`src/rtl/updown_digit_counter.sv`:
```
// updown_digit_counter
//   Multi-digit up/down counter driven by two push-button levels. Each button is
//   synchronised through three flops and rising-edge detected, so one press is
//   one step. Digits are held base-BASE in 4-bit nibbles with carry/borrow
//   rippling digit to digit; the range ends either wrap or saturate.
//
// Parameters
//   DIGITS   number of digits (1..4)
//   BASE     radix per digit (2..16)
//   SATURATE 0 = wrap at the range ends, 1 = hold at the range ends
//
// Ports
//   clk_plus   system clock, rising edge
//   reset      asynchronous active-low reset
//   inc_in     asynchronous button level, rising edge requests +1
//   dec_in     asynchronous button level, rising edge requests -1
//   load       synchronous load strobe (wins over any step)
//   load_val   digit-packed load value, digit 0 in [3:0]
//   count      digit-packed count, digit 0 least significant
//   at_max     all digits at BASE-1 (from count only)
//   at_min     all digits at 0 (from count only)
//   overflow   one-cycle pulse: increment requested while at_max
//   underflow  one-cycle pulse: decrement requested while at_min
module updown_digit_counter #(
    parameter int unsigned DIGITS   = 2,
    parameter int unsigned BASE     = 10,
    parameter int unsigned SATURATE = 0
) (
    input  logic                clk_plus,
    input  logic                reset,
    input  logic                inc_in,
    input  logic                dec_in,
    input  logic                load,
    input  logic [4*DIGITS-1:0] load_val,
    output logic [4*DIGITS-1:0] count,
    output logic                at_max,
    output logic                at_min,
    output logic                overflow,
    output logic                underflow
);

    localparam logic [3:0] MaxDigit = 4'(BASE - 1);
    localparam logic [4:0] BaseW    = 5'(BASE);
    localparam bit         SatMode  = (SATURATE != 0);

    // Bit 0 is the first synchroniser flop, bit 2 the edge-detect history flop.
    logic [2:0] inc_sync_q, dec_sync_q;
    logic       up, dn;

    logic [4*DIGITS-1:0] count_q, count_d;
    logic                overflow_q, overflow_d;
    logic                underflow_q, underflow_d;

    logic [4*DIGITS-1:0] inc_val, dec_val, load_fix;

    always_ff @(posedge clk_plus or negedge reset) begin
        if (!reset) begin
            inc_sync_q  <= '0;
            dec_sync_q  <= '0;
            count_q     <= '0;
            overflow_q  <= 1'b0;
            underflow_q <= 1'b0;
        end else begin
            inc_sync_q  <= {inc_sync_q[1:0], inc_in};
            dec_sync_q  <= {dec_sync_q[1:0], dec_in};
            count_q     <= count_d;
            overflow_q  <= overflow_d;
            underflow_q <= underflow_d;
        end
    end

    assign up = inc_sync_q[1] & ~inc_sync_q[2];
    assign dn = dec_sync_q[1] & ~dec_sync_q[2];

    always_comb begin
        at_max = 1'b1;
        at_min = 1'b1;
        for (int i = 0; i < int'(DIGITS); i++) begin
            if (count_q[4*i +: 4] != MaxDigit) at_max = 1'b0;
            if (count_q[4*i +: 4] != 4'd0)     at_min = 1'b0;
        end
    end

    // Increment ripple: at all-max the carry runs off the top and leaves all zeros.
    always_comb begin
        logic carry;
        carry   = 1'b1;
        inc_val = count_q;
        for (int i = 0; i < int'(DIGITS); i++) begin
            if (carry) begin
                if (count_q[4*i +: 4] == MaxDigit) begin
                    inc_val[4*i +: 4] = 4'd0;
                end else begin
                    inc_val[4*i +: 4] = count_q[4*i +: 4] + 4'd1;
                    carry             = 1'b0;
                end
            end
        end
    end

    // Decrement ripple: at all-zero the borrow runs off the top and leaves all max.
    always_comb begin
        logic borrow;
        borrow  = 1'b1;
        dec_val = count_q;
        for (int i = 0; i < int'(DIGITS); i++) begin
            if (borrow) begin
                if (count_q[4*i +: 4] == 4'd0) begin
                    dec_val[4*i +: 4] = MaxDigit;
                end else begin
                    dec_val[4*i +: 4] = count_q[4*i +: 4] - 4'd1;
                    borrow            = 1'b0;
                end
            end
        end
    end

    // Out-of-range load digits are forced to 0 so a digit never leaves 0..BASE-1.
    always_comb begin
        load_fix = load_val;
        for (int i = 0; i < int'(DIGITS); i++) begin
            if ({1'b0, load_val[4*i +: 4]} >= BaseW) load_fix[4*i +: 4] = 4'd0;
        end
    end

    always_comb begin
        count_d     = count_q;
        overflow_d  = 1'b0;
        underflow_d = 1'b0;
        if (load) begin
            count_d = load_fix;
        end else if (up && !dn) begin
            overflow_d = at_max;
            if (!(at_max && SatMode)) count_d = inc_val;
        end else if (dn && !up) begin
            underflow_d = at_min;
            if (!(at_min && SatMode)) count_d = dec_val;
        end
    end

    assign count     = count_q;
    assign overflow  = overflow_q;
    assign underflow = underflow_q;

endmodule

```
`config.mk`:
```
export PLATFORM = ihp-sg13g2
export DESIGN_NAME = updown_digit_counter
export DESIGN_NICKNAME = d
export VERILOG_FILES = /design/src/rtl/updown_digit_counter.sv
export SDC_FILE = /design/constraint.sdc
export NUM_CORES = 1
export LEC_CHECK = 0
export ABC_AREA = 1
export CAP_MARGIN = 10
export CORE_AREA = 20 20 83 86
export CTS_BUF_LIST = sg13g2_buf_16
export DETAILED_ROUTE_END_ITERATION = 7
export DIE_AREA = 0 0 103 106
export DONT_BUFFER_PORTS = 1
export PLACE_DENSITY_LB_ADDON = 0.3
export SLEW_MARGIN = 20
export SYNTH_ARGS = -nofsm -noshare
export SYNTH_HDL_FRONTEND = slang
export SYNTH_SLANG_ARGS = --single-unit
```
`constraint.sdc`:
```
create_clock -name clk_plus -period 1.55 [get_ports clk_plus]
set_input_delay 0.31 -clock clk_plus [delete_from_list [all_inputs] [get_ports clk_plus]]
set_output_delay 0.31 -clock clk_plus [all_outputs]
set_load 0.02 [all_outputs]
```
* After elaboration in Yosys (flattened, before gate mapping)
Index checks and enable logic that the tools add are counted.
** Storage, ports and cells
- Register bits :: 16
- Bits in latches :: 0
- Bits in writable memories :: 0
- Memory bits (read-only) :: 0
- Input port bits :: 13
- Output and inout port bits :: 12
- Logic and storage cells :: 54
- Memories :: 0
** Operators by class
- Add/sub/neg operators :: 4
- Multipliers :: 0
- Div/mod/pow operators :: 0
- Magnitude comparators :: 2
- Equality and inequality tests :: 5
- Shift-type cells :: 0
- Mux-type cells :: 22
- Bitwise gates (word level) :: 4
- Reduce and logical (&&, ||, !) cells :: 11
** Operators with widths (number)
- $mux W4 :: 8
- $mux W8 :: 3
- $mux W1 :: 11
- $add A4 B1 Y4 const B :: 2
- $eq A4 B4 Y1 const B :: 2
- $ge A4 B4 Y1 const B :: 2
- $logic_not A4 Y1 :: 2
- $ne A4 B4 Y1 const B :: 2
- $reduce_bool A4 Y1 :: 2
- $sub A4 B1 Y4 const B :: 2
- $reduce_bool A3 Y1 :: 2
- $ne A3 B3 Y1 const B :: 1
- $reduce_and A3 Y1 :: 1
- $and A1 B1 Y1 :: 2
- $logic_and A1 B1 Y1 :: 2
- $logic_not A1 Y1 :: 2
- $not A1 Y1 :: 2

* Logic depth before layout (Yosys ltp)
Gate-level depths: netlist of run 1.
- Depth after elaboration :: 7
- Depth in mapped cells :: 10
- Gate-level depth less buffers :: 10

* Worst setup path after synthesis of run 1
No wires, ideal clock.
- Path type :: flip-flop to output port
- From :: register count_q[1], in the netlist count[1]
- To :: output port at_min
- Arrival :: 0.680 ns
- Data required time :: 1.240 ns
- Slack :: 0.560 ns
- Cell stages (with the launch flop) :: 4
- Path buffers :: 0
- Cells stage by stage :: dfrbpq_1 nor2_2 nand3_1 nor2_1
** Between the ends
- Word-level cells in the longest chain between the ends :: 3
** Ends and longest elaborated chain
- start: declaration :: RTL line 50 : logic [4*DIGITS-1:0] count_q, count_d;
- start signal: assignment :: RTL line 66 : count_q <= count_d;
- $reduce_bool A4 Y1 :: RTL line 80 : if (count_q[4*i +: 4] != 4'd0) at_min = 1'b0;
- $mux W1 (2 in a row) :: RTL line 80
- end: declaration :: RTL line 37 : output logic at_min,
No other way between the ends.

* Final worst setup path of run 1
- From :: register count_q[4], in the netlist count[4]
- To :: output port at_min
** Between the ends
- Word-level cells in the longest chain between the ends :: 2
** Ends and longest elaborated chain (RTL line)
- $reduce_bool A4 Y1 :: 80
- $mux W1 :: 80
No other way between the ends.

==> impl_results.md, run 1 <==
- Status: finished clean
- Initial antenna violation count: 0
- Max VDD drop: 4830 µV
- Post_cts resized: 0
- Clock Root Buffer: buf_16
- Worst rel slew slack: 90.9%
- Worst Hold Path EP: dec_sync_q[1]
- Simple-gate share of the synthesized area: 40.9%
- # diodes: 0
- Fmax: 775 MHz
- Max Cap Viol: 0
- R2R Setup Slk: 0.45 ns
- Hold Crit Class: reg2reg
- CP Capture Type: output port
- Cts hold-fix bufs: 0
- CTS tree: done
- First-pass GRT wire length: 5440 µm
- Setup TNS: 0 ns
- Synth unique cells: 20
- IO buf count: 0
- Drc violations: 0
- Initial DRC count: 61
- Crit path max fanout: 7
- Deepest clock path buffer count: 2
- Unrepaired setup endpoints after global routing: false
- CTS buffer count: 5
- Number of global-route vias before repair: 890
- Final worst path period need: between 1 and 1.5 ns
- Fillers: 216
- Startpoint types: flip-flop
- Mapped Nets: 150
- Post-Syn Area: roughly 1800 µm²
- Design area: 2020 µm²
- Synthesized area per cell: 13.1 µm²
- Max-fanout violation count: 0
- Setup WS post-layout: approximately 0.26 ns
- Reg-to-Reg End: count[6]
- Hold Path Cell Cnt: 0
- Multi-input logic area: between 900 and 1000 µm²
- Gr usage total: 4.65%
- Slew Viols, Final: 0
- Register clock-pin slew on the reported worst setup and hold paths: around 0.02 ns
- Routed Antenna Nets: 0
- Row cnt: 16
- Clk_skew: 0.000989 ns
- DP Worst Slack: about 0.40 ns
- Dpl cells: 136
- P_leak: 122 nW
- Area of the die: 10,900 µm²
- Largest net degree at the start of global routing: 17
- Post-CTS Repair Setup Buffers: 0
- Reg2Reg Depth: 8
- Drt total wl: 3350 µm
- H-tree levels: 2
- Placed inst area: roughly 1800 µm²
- Sequential area share after synthesis: 43.6%
- P per Cell Area: 790 nW/µm²
- Largest family of logic cells by synthesized area: simple AND/OR/NAND/NOR gates
- Final std cells w/o fill: between 100 and 150
- Kind of critical path: reg2out
- I/O pin cnt: 25
- Fin nets: ~160
- Ratio of cells with drive above 1 in the final layout: 17.0%
- Die X: 103 µm
- Seq. cell area: 784 µm²
- Post-DP HPWL: 2660 µm
- Vias per cell: between 6 and 7
- Congestion Overflow GR: 0
- Crit path required time: approximately 1.2 ns
- Die height: approximately 110 µm
- Routed vias: between 800 and 900
- Arrival time worst endpoint: 0.98 ns
- Compound-Gate Fraction of Synth Area: 6.66%
- TritonRoute pass-1 iters: 4
- Initial core utilization: between 40% and 50%
- Clock sinks: 16
- Worst hold start: dec_sync_q[0]
- #FFs+latches synth: 16
- Tap Cells: 0
- Core footprint: 3770 µm²
- XOR/XNOR Fraction of Synth Area: 3.23%
- Post-synthesis mux area share: 0%
- Final RePlAce weighted congestion: 0.536
- Syn-to-layout area delta: 12.2%
- Total number of yosys warnings: 1
- Number of setup violations in the final report: 0
- Tcrit/Tclk final: 83.3%
- Worst hold slack: ~0.19 ns
- Syn Inst Count: 137
- Worst-margin pin slew: around 0.23 ns
- Later-pin clock latency in the skew report: 0.13 ns
- Avg WL per Cell: 23.7 µm
- Final Hold Fails: 0
- R2R Path Start: count[0]
[power breakdown]
group	switching (mW)	total, mW	internal (mW)
registers	0.0958	0.733	0.637
logic	0.149	0.250	0.101
clock network	0.142	0.610	0.468
total	0.387	1.59	1.21
[state kept, by name, summed over array words and instances (netlist names)]
signal	count
dec_sync_q	3
count	8
underflow	1
overflow	1
inc_sync_q	3
[final cells by class]
type | instances | share of cell area [%]
flip-flops and latches | 16 | 38.8
multi-input cells | 104 | 45.2
clock buffers | 5 | 11.2
inverters | 16 | 4.68
[critical path, stage by stage, from the launching register on]
cell and delay, ns:
dfrbpq_1 0.27, nor2_2 0.14, nand3_1 0.19, nor2_1 0.24
[kinds of logic after synthesis]
kind of cell	count (synthesis)
buffers and inverters	17
DFF	16
and+or+nand+nor	87
AOI/OAI and AO/OA	13
xor gates and xnor gates	4
[cell usage after synthesis]
cell       n  area [µm²]
nand2_1   26         189
nor2_1    22         160
dfrbpq_1  16         784
inv_1     12        65.3
nand3_1   10        90.7
nand2_2    7        76.2
nor2_2     7        76.2
a21oi_1    6        54.4
nor3_1     6        54.4
o21ai_1    6        54.4
inv_2      4        29.0
xnor2_1    4        58.1
nor2b_1    3        27.2
nand2b_1   2        18.1
a22oi_1    1        10.8
buf_1      1        7.26
nand4_1    1        10.9
nor2b_2    1        12.7
nor4_1     1        10.9
or2_1      1        9.07
[cells in the final DEF (no fill, tap or decap)]
cell       n
nor3_1     6
inv_1     12
nand2b_1   2
nand4_1    1
nand3_1   10
dfrbpq_1  16
nand2_1   26
inv_2      4
o21ai_1    6
or2_1      1
nor2b_2    1
nand2_2    7
nor2_1    22
nor4_1     1
buf_16     5
a22oi_1    1
a21oi_1    6
xnor2_1    4
nor2b_1    3
nor2_2     7
[through the flow]
stage / utilization, % / total power, mW
5_1_grt: 53.5 / 1.66
3_5_place_dp: 47.5 / 0.986
2_1_floorplan: - / 0.923
3_3_place_gp: 47.5 / 0.972
4_1_cts: 53.5 / 1.60
6_report: 53.5 / 1.59
[worst max path at each step]
stage,to,cells after the start,startpoint,slack [ns]
final,at_min,3,count[4],0.26
after global placement,at_min,3,count[4],0.45
after detailed placement,at_min,3,count[1],0.40
after CTS,at_min,3,count[4],0.25
after floorplan,at_min,3,count[1],0.56
after global routing,at_min,3,count[4],0.18
[routing by layer]
metal   wire [µm]  GRT usage [%]  vias to the layer above
Metal2       1510           10.6                      398
Metal3       1750           8.10                       15
Metal4         91          0.276                        0
Metal5          0              0                        -
Metal1          -              -                      457
No activity file was read; power rests on OpenSTA's default activity.
==> run 2: changes to the inputs <==
--- a/config.mk
+++ b/config.mk
@@ -5,7 +5,7 @@
 export SDC_FILE = /design/constraint.sdc
 export NUM_CORES = 1
 export LEC_CHECK = 0
-export ABC_AREA = 1
+export ABC_AREA = 0
 export CAP_MARGIN = 10
 export CORE_AREA = 20 20 83 86
 export CTS_BUF_LIST = sg13g2_buf_16
==> constraint.sdc (replaced) <==
create_clock -name clk_plus -period 1.1 [get_ports clk_plus]
set_input_delay 0.22 -clock clk_plus [delete_from_list [all_inputs] [get_ports clk_plus]]
set_output_delay 0.22 -clock clk_plus [all_outputs]
set_load 0.02 [all_outputs]
==> run 2 against run 1 <==
- first-iteration DRC count increased by 48%
- largest power group unchanged
- register-to-register slack got worse by 0.39 ns
- final area increased by 13%
- die area unchanged
- via count increased by 20%
==> impl_results.md, run 2 <==
- R2R Path Start: inc_sync_q[1]
- Clock Root Buffer: buf_16
- Final worst path period need: 1.06 ns
- Final RePlAce weighted congestion: 0.508
- Placed inst area: 1980 µm²
- Clock share of power: 41.3%
- Arrival time worst endpoint: 0.84 ns
- # diodes: 0
- Startpoint types: flip-flop
- IO buf count: 0
- Final Core Density: roughly three fifths
- Sequential area share after synthesis: between 40% and 50%
- Hold Crit Class: in2reg
- Worst hold slack: roughly 0.12 ns
- Die X: 103 µm
- Routed Antenna Nets: 0
- Crit path from: count[7]
- Congestion Overflow GR: 0
- Post-DP HPWL: 3120 µm
- Slew Viols, Final: 0
- Switching Fraction: between 20% and 30%
- Top area cells in the synthesized netlist: dfrbpq_1 (44%), o21ai_1 (6.1%), a21oi_1 (4.5%)
- TritonRoute pass-1 iters: 4
- Routed vias: roughly 1,000
- Int Power: 1.65 mW
- Most common cell after layout, fill and taps aside: buf_1
- H-tree levels: 2
- Post-synth top area cell: dfrbpq_1
- Number of global-route vias before repair: 1,024
- Drt total wl: 4010 µm
- First-pass GRT wire length: between 6000 and 7000 µm
- Multi-input logic area: 992 µm²
- Ratio of cells with drive above 1 in the final layout: 17.5%
- Fin nets: 169
- Post-synth top area share: 43.6%
- Dpl cells: 144
- CTS tree: done
- Setup crit end: at_max
- Max reg flops: 8
- Row cnt: 16
- CTS buffer count: 5
- Initial DRC count: 90
- Core footprint: 3770 µm²
- Design area: 2280 µm²
- Tcrit/Tclk final: a little over nine tenths
- Syn-to-layout area delta: 26.9%
- Worst-margin pin slew: 0.248 ns
- Synth top cells by count: dfrbpq_1 (16), o21ai_1 (12), a21oi_1 (9), nor2_1 (9)
- Crit path max fanout: 3
- Cts hold-fix bufs: 0
- Syn Inst Count: 123
- CP Capture Type: output port
- Post-synth top flop: dfrbpq_1
- Die height: 106 µm
- Seq. cell area: 786 µm²
- Unrepaired setup endpoints after global routing: true
- Clock sinks: 16
- Worst rel slew slack: 90.1%
- Sequential cell fraction of total power: 42.2%
- DP Worst Slack: 0.0748 ns
- Kind of critical path: reg2out
- Largest net degree at the start of global routing: 20
- Max VDD drop: roughly 11,000 µV
- Setup TNS: 0 ns
- Register clock-pin slew on the reported worst setup and hold paths: 0.02 ns
- Setup WS post-layout: 0.0447 ns
- Most frequent cells in the layout: buf_1 (23), dfrbpq_1 (15), o21ai_1 (12)
- Vias per cell: 6.76
- Gr usage total: under 10%
- Overall Power: 2.08 mW
- Max Cap Viol: 0
- Tap Cells: 0
- P_sw: 0.434 mW
- #FFs+latches synth: 16
- Avg WL per Cell: 26.0 µm
- Reg-to-Reg End: count[2]
- Fillers: approximately 210
- Max-fanout violation count: 0
- P per Cell Area: 911 nW/µm²
- Fmax: 948 MHz
- I/O pin cnt: 25
- Area of the die: 10,900 µm²
- Status: finished clean
- Crit path required time: 0.88 ns
- Number of setup violations in the final report: 0
- Later-pin clock latency in the skew report: roughly 0.13 ns
- Most common cell in the netlist: dfrbpq_1
- Reg2Reg Depth: 6
- R2R Setup Slk: 0.06 ns
- Deepest clock path buffer count: 2
- Synth unique cells: 25
- Initial antenna violation count: 0
- Combinational power share: 16.5%
- Total number of yosys warnings: 1
- Final Hold Fails: 0
- Synthesized area per cell: ~15 µm²
- Initial core utilization: 47.6%
- Drc violations: 0
- Post-Syn Area: ~1800 µm²
- Mapped Nets: 136
- P_leak: 106 nW
- Clk_skew: ~0.0014 ns
- Final std cells w/o fill: 154
[run 2: cell types whose count changed after synthesis, moves of 7 or more]
cell,before,now
nand2_2,7,0
nor2_1,22,9
inv_1,12,5
nand3_1,10,3
nand2_1,26,8
[run 2: layer usage]
layer   share of wire, %  wire length (µm)  GRT usage (%)  vias to the layer above
Metal5                 0                 0              0                        -
Metal4               4.3               171         0.0460                        0
Metal3                41              1660           7.41                       42
Metal1                 -                 -              -                      517
Metal2                54              2180           14.9                      482
[run 2: worst min path at each step]
stage,startpoint,slack [ns],depth (start not counted),end
3_3_place_gp,dec_sync_q[0],0.19,0,dec_sync_q[1]
6_report,dec_in,0.12,0,dec_sync_q[0]
4_1_cts,dec_in,0.11,0,dec_sync_q[0]
2_1_floorplan,dec_sync_q[0],0.18,0,dec_sync_q[1]
5_1_grt,dec_in,0.11,0,dec_sync_q[0]
3_5_place_dp,inc_sync_q[0],0.19,0,inc_sync_q[1]
[run 2: layout make-up]
type	instances	share of cell area, %
clock buffers	5	9.94
multi-input cells	96	43.5
repair buffers	32	10.9
flip-flops and latches	16	34.4
inverters	5	1.27
[run 2: power groups by stage]
stage	clock, mW	combinational, mW	sequential (mW)
floorplan	0	0.192	0.905
global placement	0	0.312	0.874
detailed placement	0	0.321	0.875
CTS	0.870	0.329	0.873
global route	0.891	0.373	0.883
finish	0.860	0.342	0.878
[run 2: repair_timing]
item | 4_1_cts | 5_1_grt
gates resized for setup | 4 | 7
endpoints found under the setup margin | 2 | 6
pin swaps | 0 | 6
endpoints found under the hold margin | 0 | 0
setup buffers | 0 | 5
[run 2: cell families after synthesis]
logic type / count (synthesis) / share of synthesized area (%)
multiplexers: 1 / 1.11
flip-flops: 16 / 43.6
buffers and inverters: 11 / 4.04
AND/OR/NAND/NOR: 60 / 30.7
XOR/XNOR: 3 / 2.42
AO/OA/AOI/OAI: 32 / 18.2
[run 2: critical path, cell delays in order, from the launching register on]
cell and delay [ns]:
dfrbpq_1 0.18, nor2b_2 0.12, nand3_1 0.12, nor4_2 0.15
buf_2 0.13
==> run 3: changes to the inputs <==
--- a/config.mk
+++ b/config.mk
@@ -7,10 +7,10 @@
 export LEC_CHECK = 0
 export ABC_AREA = 0
 export CAP_MARGIN = 10
-export CORE_AREA = 20 20 83 86
+export CORE_AREA = 18 18 81 84
 export CTS_BUF_LIST = sg13g2_buf_16
 export DETAILED_ROUTE_END_ITERATION = 7
-export DIE_AREA = 0 0 103 106
+export DIE_AREA = 0 0 99 102
 export DONT_BUFFER_PORTS = 1
 export PLACE_DENSITY_LB_ADDON = 0.3
 export SLEW_MARGIN = 20
==> run 3 against run 2 <==
- sequential power about the same
- register-to-register slack about the same
- die area decreased by 7.5%
- total power decreased by 0.51%
- global-route usage increased by 0.36 points
- wire length decreased by 3.1%
- sequential share of layout area increased by 0.41 points
- clock skew about the same
- first-iteration DRC count increased by 100%
- combinational power decreased by 3%
- largest cell class unchanged
==> impl_results.md, run 3 (synthesis gave the netlist of run 2 again) <==
- Deepest clock path buffer count: 2
- Seq. cell area: 787 µm²
- # diodes: 0
- Most frequent cells in the layout: buf_1 (24), dfrbpq_1 (14), o21ai_1 (12), nor2_1 (9), a21oi_1 (9)
- WP buf/inv: 1
- Tap Cells: 0
- Crit path cell chain: nor2b_2 -> nand3_1 -> nor4_2 -> buf_2
- Slew Viols, Final: 0
- Max VDD drop: 3490 µV
- Number of global-route vias before repair: 987
- Post-DP HPWL: 3030 µm
- Vias per cell: around 6.7
- Metal4 Wirelength: 263 µm
- Ratio of cells with drive above 1 in the final layout: 15.7%
- Kind of critical path: reg2out
- Drt total wl: 3890 µm
- CTS tree: done
- Tcrit/Tclk final: 96.1%
- Worst rel slew slack: 89.3%
- Gr usage total: 5.65%
- I/O pin cnt: 25
- Final std cells w/o fill: between 150 and 200
- Max-fanout violation count: 0
- Initial antenna violation count: 0
- Worst hold slack: 0.118 ns
- Syn-to-layout area delta: 25.7%
- Startpoint types: flip-flop
- Initial core utilization: 44.8%
- Most common cell after layout, fill and taps aside: buf_1
- Final worst path period need: 1.06 ns
- Status: finished clean
- Largest stage delay, worst path: 0.18 ns
- DP Worst Slack: 0.0308 ns
- TritonRoute pass-1 iters: 4
- Routed vias: 1,028
- Overall Power: 2.07 mW
- Row cnt: 17
- Setup WS post-layout: 0.0429 ns
- Arrival time worst endpoint: 0.84 ns
- Cts hold-fix bufs: 0
- Clock Root Buffer: buf_16
- Max Cap Viol: 0
- First-pass GRT wire length: between 6000 and 7000 µm
- Die X: 99 µm
- CTS buffer count: 5
- Drc violations: 0
- Max reg flops: 8
- Clk_skew: 0.00114 ns
- Metal2 Wirelength: 2090 µm
- DR WL Metal3: 1540 µm
- CP Capture Type: output port
- Clock sinks: 16
- Crit path required time: approximately 0.88 ns
- Register clock-pin slew on the reported worst setup and hold paths: approximately 0.02 ns
- Die height: 102 µm
- Final RePlAce weighted congestion: 0.490
- Later-pin clock latency in the skew report: 0.13 ns
- Slowest stage cell, crit path: dfrbpq_2
- Cell family with most CP delay: simple AND/OR/NAND/NOR gates
- Dpl cells: between 100 and 150
- P per Cell Area: 915 nW/µm²
- Hold Crit Class: in2reg
- P_leak: 124 nW
- Worst-margin pin slew: 0.267 ns
- Core footprint: 4010 µm²
- Fin nets: about 170
- Fillers: around 220
- Routed Antenna Nets: 0
- Number of setup violations in the final report: 0
- Avg WL per Cell: 25.4 µm
- Design area: roughly 2300 µm²
- Fmax: 946 MHz
- IO buf count: 0
- H-tree levels: 2
- Multi-input logic area: 982 µm²
- Crit path max fanout: 3
- Initial DRC count: between 150 and 200
- Congestion Overflow GR: 0
- Placed inst area: 1980 µm²
- Final Hold Fails: 0
- Area of the die: between 10,000 and 15,000 µm²
- Largest net degree at the start of global routing: 20
run 3: report_power, final:
group	switching [mW]	total (mW)	internal, mW
Clock	0.199	0.859	0.659
Combinational	0.196	0.331	0.135
Sequential	0.0316	0.880	0.849
run 3: area by class of cell:
type                            instances  share of cell area [%]
Multi-Input combinational cell         96                    43.4
Sequential cell                        16                    34.8
Timing Repair Buffer                   31                    10.5
Clock buffer                            5                    10.0
Inverter                                5                    1.20
run 3: repair_timing:
item	in CTS	in global routing
setup buffers	1	3
setup endpoints to repair	1	6
pin swaps	1	5
resized for setup	1	8
run 3: per-stage QoR:
stage               setup TNS (ns)  utilization (%)
floorplan                        0                -
global placement                 0             49.5
detailed placement               0             49.5
CTS                              0             55.5
global route               -0.0113             56.4
finish                           0             56.4
run 3: worst paths after layout:
check	from	endpoint	slack, ns	cells after the start
setup / recovery	count[7]	at_max	0.04	4
hold / removal	dec_in	dec_sync_q[0]	0.12	0
setup reg to reg	inc_sync_q[1]	count[4]	0.06	6
hold reg to reg	dec_sync_q[0]	dec_sync_q[1]	0.19	0
max in group asynchronous	reset	count[5]	0.89	0
min in group asynchronous	reset	dec_sync_q[0]	0.19	0
run 3: per-layer routing:
layer,up-vias,GRT usage [%],part of all wire [%]
Metal5,-,0,0
Metal4,0,0.423,6.8
Metal3,43,7.40,39
Metal2,470,15.7,54
Metal1,515,-,-
